File: src/rtl/acc_pkg.sv
// Shared types and defaults for the accumulator feed path.
package acc_pkg;
  localparam int ACC_DATA_W    = 8;
  localparam int ACC_FRAME_LEN = 500;
  localparam int ACC_DEPTH     = 16;

  typedef enum logic [1:0] {IDLE, CLR, RUN, DONE} acc_feed_state_t;

  // Saturating increment for the 16-bit drop counter.
  function automatic logic [15:0] sat_inc16(input logic [15:0] v);
    return (v == 16'hFFFF) ? v : v + 16'd1;
  endfunction
endpackage

File: src/rtl/acc_sync_fifo.sv
// Synchronous FIFO: packed storage, wrapping pointers, registered occupancy.
// Push/pop requests are qualified internally against full/empty.
module acc_sync_fifo #(
  parameter int DATA_W = 8,
  parameter int DEPTH  = 16
) (
  input  logic                    clk,
  input  logic                    rst,
  input  logic                    push,
  input  logic                    pop,
  input  logic [DATA_W-1:0]       wdata,
  output logic [DATA_W-1:0]       rdata,
  output logic [$clog2(DEPTH):0]  level,
  output logic                    full,
  output logic                    empty
);
  localparam int AW = $clog2(DEPTH);
  localparam int LW = AW + 1;

  logic [DEPTH-1:0][DATA_W-1:0] mem;
  logic [AW-1:0]                wptr, rptr;
  logic                         do_push, do_pop;

  assign full    = (level == LW'(DEPTH));
  assign empty   = (level == '0);
  assign do_push = push && !full;
  assign do_pop  = pop && !empty;
  assign rdata   = mem[rptr];

  // Storage needs no reset; occupancy alone defines what is valid.
  always_ff @(posedge clk)
    if (do_push) mem[wptr] <= wdata;

  always_ff @(posedge clk or negedge rst) begin
    if (!rst) begin
      wptr  <= '0;
      rptr  <= '0;
      level <= '0;
    end else begin
      if (do_push) wptr <= wptr + AW'(1);
      if (do_pop)  rptr <= rptr + AW'(1);
      if (do_push && !do_pop)      level <= level + LW'(1);
      else if (!do_push && do_pop) level <= level - LW'(1);
    end
  end
endmodule

File: src/rtl/acc_feed_fifo.sv
// Accumulator feed: buffers samples, frames them into FRAME_LEN blocks with a
// clear before and a done strobe on the last sample. Drop mode: ACC_FEED_DROP_EN.
module acc_feed_fifo
  import acc_pkg::*;
#(
  parameter int DATA_W    = ACC_DATA_W,
  parameter int DEPTH     = ACC_DEPTH,
  parameter int FRAME_LEN = ACC_FRAME_LEN
) (
  input  logic                    clk,
  input  logic                    rst,
  input  logic                    in_valid,
  input  logic [DATA_W-1:0]       in_data,
  output logic                    in_ready,
  input  logic                    acc_stall,
  output logic [DATA_W-1:0]       acc_data,
  output logic                    acc_en,
  output logic                    acc_clr,
  output logic                    frame_done,
  output logic [$clog2(DEPTH):0]  level,
  output logic [15:0]             drop_cnt
);
  localparam int CW = $clog2(FRAME_LEN + 1);
  localparam logic [CW-1:0] LAST = CW'(FRAME_LEN - 1);

  acc_feed_state_t  state, state_nxt;
  logic [CW-1:0]    cnt;
  logic [DATA_W-1:0] head;
  logic             full, empty, push, pop;

  // No full bypass: a full FIFO refuses even if a pop happens this cycle.
  assign push = in_valid && !full;
  assign pop  = (state == RUN) && !empty && !acc_stall;

  acc_sync_fifo #(.DATA_W(DATA_W), .DEPTH(DEPTH)) u_fifo (
    .clk   (clk),
    .rst   (rst),
    .push  (push),
    .pop   (pop),
    .wdata (in_data),
    .rdata (head),
    .level (level),
    .full  (full),
    .empty (empty)
  );

`ifdef ACC_FEED_DROP_EN
  assign in_ready = 1'b1;

  always_ff @(posedge clk or negedge rst) begin
    if (!rst)                  drop_cnt <= '0;
    else if (in_valid && full) drop_cnt <= sat_inc16(drop_cnt);
  end
`else
  assign in_ready = !full;
  assign drop_cnt = '0;
`endif

  always_ff @(posedge clk or negedge rst) begin
    if (!rst) state <= IDLE;
    else      state <= state_nxt;
  end

  always_comb begin
    state_nxt  = state;
    acc_clr    = 1'b0;
    frame_done = 1'b0;
    case (state)
      IDLE: if (!empty) state_nxt = CLR;
      CLR: begin
        acc_clr   = 1'b1;
        state_nxt = RUN;
      end
      RUN:  if (pop && cnt == LAST) state_nxt = DONE;
      DONE: begin
        frame_done = 1'b1;
        state_nxt  = IDLE;
      end
      default: state_nxt = IDLE;
    endcase
  end

  always_ff @(posedge clk or negedge rst) begin
    if (!rst)               cnt <= '0;
    else if (state == CLR)  cnt <= '0;
    else if (pop)           cnt <= cnt + CW'(1);
  end

  // One-stage output register: acc_en is the pop delayed by a cycle.
  always_ff @(posedge clk or negedge rst) begin
    if (!rst) begin
      acc_en   <= 1'b0;
      acc_data <= '0;
    end else begin
      acc_en <= pop;
      if (pop) acc_data <= head;
    end
  end
endmodule

File: config.mk
export PLATFORM = asap7
export DESIGN_NAME = acc_feed_fifo
export DESIGN_NICKNAME = d
export VERILOG_FILES = /design/src/rtl/acc_pkg.sv /design/src/rtl/acc_sync_fifo.sv /design/src/rtl/acc_feed_fifo.sv
export SDC_FILE = /design/constraint.sdc
export NUM_CORES = 1
export LEC_CHECK = 0
export BUFFER_PORTS_ARGS = -buffer_cell BUFx4_ASAP7_75t_R
export CAP_MARGIN = 10
export CORE_MARGIN = 3
export CORE_UTILIZATION = 55
export CORNER = TC
export CTS_CLUSTER_DIAMETER = 5
export DETAILED_ROUTE_END_ITERATION = 12
export PLACE_DENSITY_LB_ADDON = 0.2
export SLEW_MARGIN = 20
export SYNTH_ARGS = -nofsm -noshare
export SYNTH_HDL_FRONTEND = slang
export SYNTH_SLANG_ARGS = --single-unit
export TNS_END_PERCENT = 5
File: constraint.sdc
# times in ps, capacitances in fF
create_clock -name clk -period 370 [get_ports clk]
set_clock_uncertainty 5 [all_clocks]
set_input_delay 0 -clock clk [delete_from_list [all_inputs] [get_ports clk]]
set_output_delay 0 -clock clk [all_outputs]
set_load 3 [all_outputs]
==> results.json, run 1 <==
{
  "status": "finished, violations left",
  "violations": "negative hold slack",
  "start_util_pct": 56.2,
  "num_vias": 7409,
  "drc": 0,
  "diodes": 0,
  "crit_type": "reg2reg",
  "antenna_left": 0,
  "hpwlAfterDp_um": 1480,
  "r2r-end": "u_fifo.level[3]",
  "grt_max_degree": 54,
  "worst_pin_slew_ps": 160,
  "ys_ff_latch": 161,
  "die_w_um": 20.3,
  "m2_length_um": 847,
  "cts_tree": "done",
  "die-area_um2": 412,
  "syn_to_final_growth_pct": 10.4,
  "required_ps": 445,
  "route.m3.wl_um": 1120,
  "arrival_ps": 442,
  "numCtsBuffers": 17,
  "ys_types": 34,
  "finalSetupViolations": 0,
  "synth_warnings": 1,
  "nets": 934,
  "numPortBuffers": 28,
  "placementRows": 52,
  "clk_pin_slew_ps": 17,
  "htree_levels": 4,
  "synth_seq_area_share_pct": 44.3,
  "grt-ovfl-total": 0,
  "clkLatencyLatePin_ps": 85,
  "synth_common_cells": "DFFHQNx1, AO21x1, NOR2x1, NAND2x1, INVx1",
  "syn_avg_cell_area_um2": 0.132,
  "slew_viol_final": 0,
  "irDropWorstVdd_mv": 8.13,
  "fill_cells": 1000,
  "m4WireLength_um": 202,
  "io_pins": 45,
  "final-hold-violation-count": 1,
  "p_per_area_nw_per_um2": 24100,
  "ctsLongestPathBuffers": 2,
  "cts.sinks": 161,
  "r2r-start": "u_fifo.level[1]",
  "syn-cell-area_um2": 113,
  "gp_congestion": 0.560,
  "holdWs_ps": -0.664,
  "post-synth-top-count-cell": "DFFHQNx1",
  "grt_pass1_vias": 6742,
  "wirelength_um": 2210,
  "maxSlewHeadroom_pct": 50.1,
  "register_area_um2": 49.8,
  "cts_root_buf": "BUFx4",
  "power.leakage_nw": 93.1,
  "fin_util_pct": 62.1,
  "critPathMaxFanout": 3,
  "drtIter0Drc": 157,
  "viasPerCell": 7.14,
  "hp-class": "in2async",
  "rrSetupSlack_ps": 3,
  "min_period_ps": 367,
  "maxCapViolCount": 0,
  "fp.dieH_um": 20.3,
  "synth_area_leaders": "DFFHQNx1, DFFASRHQNx1, AO21x1",
  "multiInputGateArea_um2": 52.6,
  "fmax_mhz": 2720,
  "first_pass_iters": 3,
  "drive_gt1_share_pct": 27.8,
  "syn_inst": 854,
  "cp-end-kind": "flip-flop",
  "grt_pass1_wl_um": 3450,
  "synthFlopType": "DFFHQNx1",
  "reg2reg_depth": 11,
  "yosysTopAreaCellShare_pct": 33.2,
  "coreArea_um2": 200,
  "synth_area_leader_cell": "DFFHQNx1",
  "startpoint_type": "flip-flop",
  "wire_per_inst_um": 2.13,
  "async_flop_share_pct": 20.5,
  "fin_crit_sh_pct": 99.2,
  "groute.usage.overall_pct": 6.42
}
==> layer usage <==
metal | up-vias | global-route usage (%) | share of wire, %
M1 | 2897 | - | -
M6 | 0 | 0 | 0
M7 | - | 0 | 0
M3 | 389 | 13.4 | 51
M2 | 4080 | 14.6 | 38
M4 | 43 | 1.76 | 9.1
M5 | 0 | 1.26 | 1.7
==> critical path, cell delays in order, from the launching register on <==
cell and delay, ps:
DFFASRHQNx1 64, BUFx3 24, AND4x2 41, AOI21x1 18, NAND2x2 20, INVx2 13, FAx1 44, FAx1 40
INVx1 16, OR3x1 18, OA21x2 23, XNOR2x2 35
==> stage by stage <==
stage / power (W) / cells / setup WS (ps) / setup TNS (ps) / area (um^2)
after floorplan: 0.00232 / 901 / -10.5 / -14.2 / 115
after global placement: 0.00245 / 968 / 19.6 / 0 / 115
after detailed placement: 0.00247 / 968 / 9.42 / 0 / 115
after CTS: 0.00298 / 1024 / 8.16 / 0 / 123
after global routing: 0.00309 / 1037 / -5.77 / -5.77 / 124
final: 0.00300 / 1037 / 3.00 / 0 / 124
==> placed cells by master, fill, tap and decap left out, drive strengths merged <==
| master | count |
|---|---|
| AND2 | 24 |
| NAND2 | 83 |
| TIEHI | 33 |
| AO32 | 8 |
| DFFASRHQN | 33 |
| AND3 | 8 |
| OA211 | 49 |
| TIELO | 16 |
| XNOR2 | 9 |
| AOI221 | 8 |
| OR4 | 4 |
| AOI21 | 2 |
| NOR2 | 117 |
| DFFHQN | 128 |
| AND4 | 8 |
| OR5 | 5 |
| AO21 | 131 |
| FA | 2 |
| OA21 | 29 |
| AND5 | 7 |
| OR3 | 29 |
| OR2 | 3 |
| CKINVDC | 1 |
| INV | 82 |
| OAI21 | 1 |
| XOR2 | 5 |
| BUF | 108 |
==> state kept, by name, indices dropped and copies added, names as in the netlist <==
name	cells
state	2
acc_en	1
u_fifo.rptr	4
u_fifo.level	5
u_fifo.wptr	4
cnt	9
acc_data	8
u_fifo.mem	128
==> worst max-delay path by stage <==
stage,start,end,slack (ps)
floorplan,u_fifo.level[1],u_fifo.level[3],-11
global placement,u_fifo.level[1],u_fifo.level[3],20
detailed placement,u_fifo.level[1],u_fifo.level[3],9
CTS,u_fifo.level[1],u_fifo.level[3],8
global route,u_fifo.level[1],u_fifo.level[3],-6
finish,u_fifo.level[1],u_fifo.level[3],3
==> layout make-up <==
class | count | area share [%]
flip-flops and latches | 161 | 40.1
clock inverters | 4 | 0.434
well taps | 104 | 2.44
multi-input cells | 532 | 42.3
clock buffers | 28 | 4.43
inverters | 79 | 2.83
tie cells | 49 | 1.72
repair buffers | 80 | 5.71
==> where the power goes <==
group	internal [W]	leakage (nW)	switching, W
registers	0.000987	35.3	0.000232
clock network	0.000310	8.54	0.000195
logic	0.000698	49.2	0.000577
total	0.00200	93.1	0.00100
==> what timing repair did <==
action,CTS,global route
endpoints found under the setup margin,0,1
setup buffers,0,8
endpoints found under the hold margin,164,17
resized for setup,0,1
hold buffers,24,5
==> kinds of logic (layout without fill, tap and decap cells) <==
family	count (synthesis)	after routing	synth area share, %
adder cells (fa/ha/maj)	2	2	0.363
AO/OA/AOI/OAI	228	228	20.6
flip-flops	161	161	44.3
other	2	49	0.0777
buffers and inverters	159	191	8.90
AND/OR/NAND/NOR	288	288	23.8
XOR/XNOR	14	14	1.99
Note: power is estimated with default switching activity, not from simulation.
==> inputs of run 2 (changes only) <==
--- a/config.mk
+++ b/config.mk
@@ -8,8 +8,9 @@
 export BUFFER_PORTS_ARGS = -buffer_cell BUFx4_ASAP7_75t_R
 export CAP_MARGIN = 10
 export CORE_MARGIN = 3
-export CORE_UTILIZATION = 55
+export CORE_UTILIZATION = 57
 export CORNER = TC
+export CTS_BUF_LIST = BUFx4_ASAP7_75t_R
 export CTS_CLUSTER_DIAMETER = 5
 export DETAILED_ROUTE_END_ITERATION = 12
 export PLACE_DENSITY_LB_ADDON = 0.2
==> run 2 against run 1 <==
The run now ends clean; maximum frequency rose by 3.6%; critical endpoint unchanged; sequential cell count did not move; global-route usage fell by 0.086 points.
==> results.json, run 2 (synthesis gave the netlist of run 1 again) <==
{
  "antenna_left": 0,
  "pre_cts_slack_ps": 14.2,
  "rsz0062_at_grt": "false",
  "wire_per_inst_um": 2.10,
  "grt-ovfl-total": 0,
  "cts_tree": "done",
  "htree_levels": 4,
  "wirelength_um": 2150,
  "grt_max_degree": 55,
  "slew_viol_final": 0,
  "ctsLongestPathBuffers": 2,
  "numCtsBuffers": 17,
  "whs_path_depth": 7,
  "startpoint_type": "flip-flop",
  "nets": 922,
  "fmax_mhz": 2820,
  "cts_root_buf": "BUFx4",
  "placementRows": 51,
  "die-area_um2": 402,
  "p_per_area_nw_per_um2": 22900,
  "numPlacedInstances": 966,
  "dpl_cell_area_um2": 115,
  "layout_setup_ws_ps": 15.9,
  "slowest_delay_ps": 70,
  "cts_resized": 0,
  "hpwlAfterDp_um": 1450,
  "min_period_ps": 354,
  "numPortBuffers": 28,
  "grt_pass1_wl_um": 3360,
  "critPathLaunch": "u_fifo.level[3]",
  "stdcell_count": 1023,
  "power.leakage_nw": 86.8,
  "drtIter0Drc": 146,
  "coreArea_um2": 193,
  "fp.dieH_um": 20.1,
  "final-hold-violation-count": 0,
  "start_util_pct": 58.4,
  "worstHoldStart": "in_valid",
  "maxSlewHeadroom_pct": 53.4,
  "gp_congestion": 0.573,
  "drive_gt1_share_pct": 26.7,
  "clk_pin_slew_ps": 27,
  "finalSetupViolations": 0,
  "rrSetupSlack_ps": 16,
  "critPathMaxFanout": 4,
  "first_pass_iters": 2,
  "layout_commonest_cell": "DFFHQNx1",
  "viasPerCell": 7.21,
  "irDropWorstVdd_mv": 6.14,
  "arrival_ps": 412,
  "r2r-end": "u_fifo.level[3]",
  "worst_pin_slew_ps": 149,
  "grt_pass1_vias": 6474,
  "drc": 0,
  "hold_path_end": "u_fifo.level[1]",
  "worstPathCellList": "AND5x1, OR3x1, NAND2x2, INVx2, FAx1, FAx1, INVx1, OR3x1, OA21x2, XNOR2x2",
  "top_register": "u_fifo.mem",
  "slowest_stage": "DFFASRHQNx1",
  "clkLatencyLatePin_ps": 78,
  "status": "finished, final reports clean",
  "syn_to_final_growth_pct": 6.90,
  "die_w_um": 20.1,
  "io_pins": 45,
  "cts.sinks": 161,
  "reg2reg_depth": 10,
  "diodes": 0,
  "finalInstanceArea_um2": 120,
  "maxCapViolCount": 0,
  "largest_reg_flops": 128,
  "groute.usage.overall_pct": 6.34,
  "layout_common_cells": "DFFHQNx1, AO21x1, NOR2x1",
  "reg.largest.list": "u_fifo.mem (128), cnt (9), acc_data (8)",
  "cp-end-kind": "flip-flop",
  "r2r-start": "u_fifo.level[3]",
  "crit_type": "reg2reg",
  "hp-class": "in2reg",
  "fin_util_pct": 62.5,
  "required_ps": 428,
  "num_vias": 7372,
  "fin_crit_sh_pct": 95.7
}
## run 2: cell count changes in the layout (fill, tap and decap cells not counted), sizes merged
| cell | previous run | this run |
|---|---|---|
| BUF | 108 | 85 |
| INV | 82 | 93 |
## run 2: repair_timing
item                                   in CTS  in global routing
endpoints found under the hold margin     162                  0
setup buffers                               0                  4
hold buffers                               21                  0
setup endpoints to repair                   0                  1
## run 2: per-stage QoR
step	TNS [ps]	power [W]	hold WS (ps)
floorplan	-14.2	0.00232	-26.2
global placement	0	0.00245	13.4
detailed placement	0	0.00247	12.7
CTS	0	0.00275	0.838
global route	0	0.00285	2.34
finish	0	0.00275	3.65
## run 2: area by class of cell
class                      instances  area (um^2)
inverter                          79         3.50
timing repair buffer              68         6.17
clock inverter                    15         1.36
multi-input combinational        532         52.6
fill                             976         72.3
tie                               49         2.14
clock buffer                      17         1.74
tap                              102         2.97
sequential                       161         49.8
## run 2: worst max-delay path by stage
| stage | end | slack, ps | depth (start not counted) |
|---|---|---|---|
| finish | u_fifo.level[3] | 16 | 10 |
| floorplan | u_fifo.level[3] | -11 | 11 |
| global route | u_fifo.level[3] | 1 | 10 |
| global placement | u_fifo.level[3] | 20 | 10 |
| CTS | u_fifo.level[3] | 12 | 10 |
| detailed placement | u_fifo.level[3] | 14 | 10 |
## run 2: critical path: cells and delay by family, from the launching register on
| family | cells | cell delay (ps) |
|---|---|---|
| xor+xnor | 1 | 28 |
| simple gates | 4 | 121 |
| flops | 1 | 70 |
| buf+inv | 2 | 27 |
| compound gates | 1 | 19 |
| fa+ha+maj | 2 | 69 |
## run 2: metal layers
layer	track usage [%]	routed length, um	vias to the layer above
M1	-	-	2873
M2	14.9	845	4045
M3	12.6	1030	423
M4	1.89	232	31
M5	1.26	34	0
M6	0	0	0
M7	0	0	-
## run 2: power breakdown
| group | internal (W) | total [W] | switching (W) | leakage, nW |
|---|---|---|---|---|
| Sequential | 0.000980 | 0.00121 | 0.000228 | 35.3 |
| Combinational | 0.000688 | 0.00126 | 0.000569 | 48.2 |
| Clock | 0.0000987 | 0.000289 | 0.000191 | 3.27 |
==> inputs of run 3 (changes only) <==
--- a/config.mk
+++ b/config.mk
@@ -6,7 +6,7 @@
 export NUM_CORES = 1
 export LEC_CHECK = 0
 export BUFFER_PORTS_ARGS = -buffer_cell BUFx4_ASAP7_75t_R
-export CAP_MARGIN = 10
+export CAP_MARGIN = 15
 export CORE_MARGIN = 3
 export CORE_UTILIZATION = 57
 export CORNER = TC
@@ -17,5 +17,7 @@
 export SLEW_MARGIN = 20
 export SYNTH_ARGS = -nofsm -noshare
 export SYNTH_HDL_FRONTEND = slang
+export SYNTH_HIERARCHICAL = 1
+export SYNTH_MINIMUM_KEEP_SIZE = 0
 export SYNTH_SLANG_ARGS = --single-unit
 export TNS_END_PERCENT = 5
==> run 3 against run 2 <==
The flow now finishes with violations (negative setup slack); largest power group unchanged; sequential cell count stayed put; sequential share of layout area decreased by 2.5 points; die area up 1.1%; combinational power grew 10%; sequential power is essentially flat; critical path depth grew 5; synthesized cell count up 3.9%; critical path type unchanged; wire length up 6.1%; register-to-register slack got worse by 62 ps; utilization rose by 3.5 points.
==> results.json, run 3 <==
{
  "layout_common_cells": "AO21x1, DFFHQNx1, NOR2x1",
  "m4WireLength_um": 227,
  "m2_length_um": 855,
  "drive_gt1_share_pct": 30.1,
  "maxCapViolCount": 0,
  "coreArea_um2": 194,
  "cts_root_buf": "BUFx4",
  "start_util_pct": 58.9,
  "critPathLaunch": "u_fifo/level[1]",
  "synth_area_leader_cell": "DFFHQNx1",
  "syn_inst": 887,
  "nets": 998,
  "rrSetupSlack_ps": -46,
  "route.m3.wl_um": 1150,
  "drc": 0,
  "pre_cts_slack_ps": -44.1,
  "crit_type": "reg2reg",
  "arrival_ps": 474,
  "required_ps": 428,
  "synthFlopType": "DFFHQNx1",
  "slew_viol_final": 0,
  "htree_levels": 4,
  "synth_seq_area_share_pct": 43.6,
  "cp_num_cells": 15,
  "async_flop_share_pct": 20.5,
  "post-synth-top-count-cell": "AO21x1",
  "numPortBuffers": 28,
  "synth_area_leaders": "DFFHQNx1, DFFASRHQNx1, AO21x1",
  "irDropWorstVdd_mv": 5.96,
  "critPathTopFamily": "simple AND/OR/NAND/NOR gates",
  "gp_congestion": 0.556,
  "cp_num_buf_inv": 3,
  "maxSlewHeadroom_pct": 52.8,
  "fmax_mhz": 2400,
  "final-hold-violation-count": 0,
  "num_vias": 7890,
  "clk_pin_slew_ps": 27,
  "numCtsBuffers": 17,
  "cts.sinks": 161,
  "worstPathCellList": "AND4x2, AND2x4, OR3x1, OR2x2, INVx3, INVx4, OAI21x1, AOI21x1, MAJx2, FAx1, INVx1, OR4x1, NAND2x1, OR3x1, XNOR2x2",
  "die-area_um2": 407,
  "finalSetupViolations": 68,
  "worst_pin_slew_ps": 151,
  "p_per_area_nw_per_um2": 22400,
  "layout_commonest_cell": "AO21x1",
  "violations": "negative setup slack",
  "crit_path_frequent_cell": "OR3x1",
  "register_area_um2": 49.8,
  "multiInputGateArea_um2": 54.0,
  "cts_tree": "done",
  "ctsLongestPathBuffers": 2,
  "top_register": "u_fifo/mem",
  "rsz0062_at_grt": "true",
  "critPathMaxFanout": 3,
  "r2r-start": "u_fifo/level[1]",
  "synth_common_cells": "AO21x1, DFFHQNx1, NAND2x1, NOR2x1, INVx1",
  "grt_pass1_vias": 7169,
  "slowest_stage": "DFFASRHQNx1",
  "diodes": 0,
  "layout_setup_ws_ps": -46.2,
  "r2r-end": "u_fifo/level[3]",
  "fill_cells": 1003,
  "slowest_delay_ps": 65,
  "yosysTopAreaCellShare_pct": 32.6,
  "syn_to_final_growth_pct": 12.0,
  "power.leakage_nw": 103,
  "reg.largest.list": "u_fifo/mem (128), cnt (9), acc_data (8)",
  "wire_per_inst_um": 2.07,
  "die_w_um": 20.2,
  "crit_end": "u_fifo/level[3]",
  "largest_reg_flops": 128,
  "fp.dieH_um": 20.2,
  "ys_types": 38,
  "antenna_left": 0,
  "hp-class": "in2async",
  "synth_warnings": 33,
  "hpwlAfterDp_um": 1590,
  "holdWs_ps": 5.86,
  "io_pins": 45,
  "grt_max_degree": 58,
  "placementRows": 51,
  "fin_crit_sh_pct": 112,
  "min_period_ps": 416,
  "groute.usage.overall_pct": 6.58,
  "reg2reg_depth": 15,
  "status": "finished, violations left",
  "startpoint_type": "flip-flop",
  "drtIter0Drc": 285,
  "clkLatencyLatePin_ps": 76,
  "syn_avg_cell_area_um2": 0.129,
  "syn-cell-area_um2": 114,
  "grt-ovfl-total": 0,
  "wirelength_um": 2280,
  "viasPerCell": 7.17,
  "grt_pass1_wl_um": 3540,
  "cp-end-kind": "flip-flop",
  "ys_ff_latch": 161,
  "first_pass_iters": 4
}
## run 3: per-stage QoR
step	power [W]	instances	utilization (%)	instance area (um^2)	TNS, ps
after floorplan	0.00234	933	-	117	-1503
after global placement	0.00252	1027	62.1	121	-237
after detailed placement	0.00254	1027	62.1	121	-616
after CTS	0.00283	1089	64.9	126	-375
after global routing	0.00296	1100	66.0	128	-1228
final	0.00287	1100	66.0	128	-234
## run 3: worst min-delay path by stage
stage / startpoint / endpoint / slack (ps) / cells after the start
after floorplan: rst / acc_data[0] / -26 / 0
after global routing: in_data[7] / u_fifo/mem[15] / 3 / 4
after detailed placement: rst / acc_en / 14 / 1
after global placement: rst / acc_en / 13 / 1
after CTS: in_valid / u_fifo/level[2] / 0.9 / 6
final: rst / acc_en / 6 / 5
## run 3: kinds of logic after synthesis
group / share of synthesized area [%]
AOI/OAI and AO/OA: 22.0
xor gates and xnor gates: 1.68
adders and majority gates: 0.293
buffers and inverters: 9.88
DFF: 43.6
other: 0.115
and+or+nand+nor: 22.5
## run 3: layout make-up
cell class	count	share of cell area [%]
Clock inverter	12	0.694
Inverter	86	3.10
Multi-Input combinational cell	549	42.2
Timing Repair Buffer	121	9.56
Tap cell	102	2.32
Sequential cell	161	38.9
Tie cell	49	1.67
Clock buffer	20	1.59
## run 3: what timing repair did
item                                   4_1_cts  5_1_grt
resized for setup                            5       28
setup endpoints to repair                  114      132
pin swaps                                    6        7
setup buffers                                4        9
cloned                                       0        2
hold buffers                                26        0
endpoints found under the hold margin      167        0
## run 3: per-layer routing
| metal | share of wire, % | track usage (%) | vias up |
|---|---|---|---|
| M6 | 0 | 0 | 0 |
| M1 | - | - | 3072 |
| M4 | 10 | 1.70 | 43 |
| M7 | 0 | 0 | - |
| M3 | 50 | 13.7 | 485 |
| M5 | 2.0 | 1.52 | 0 |
| M2 | 38 | 14.8 | 4290 |
## run 3: power breakdown
group	switching, W	total (W)	internal (W)
combinational	0.000630	0.00139	0.000755
sequential	0.000210	0.00119	0.000981
clock	0.000184	0.000293	0.000109
## run 3: worst min-delay path: stages
cell   delay, ps
BUFx2         13
BUFx2         16
BUFx2         16
BUFx4         21
BUFx2         63
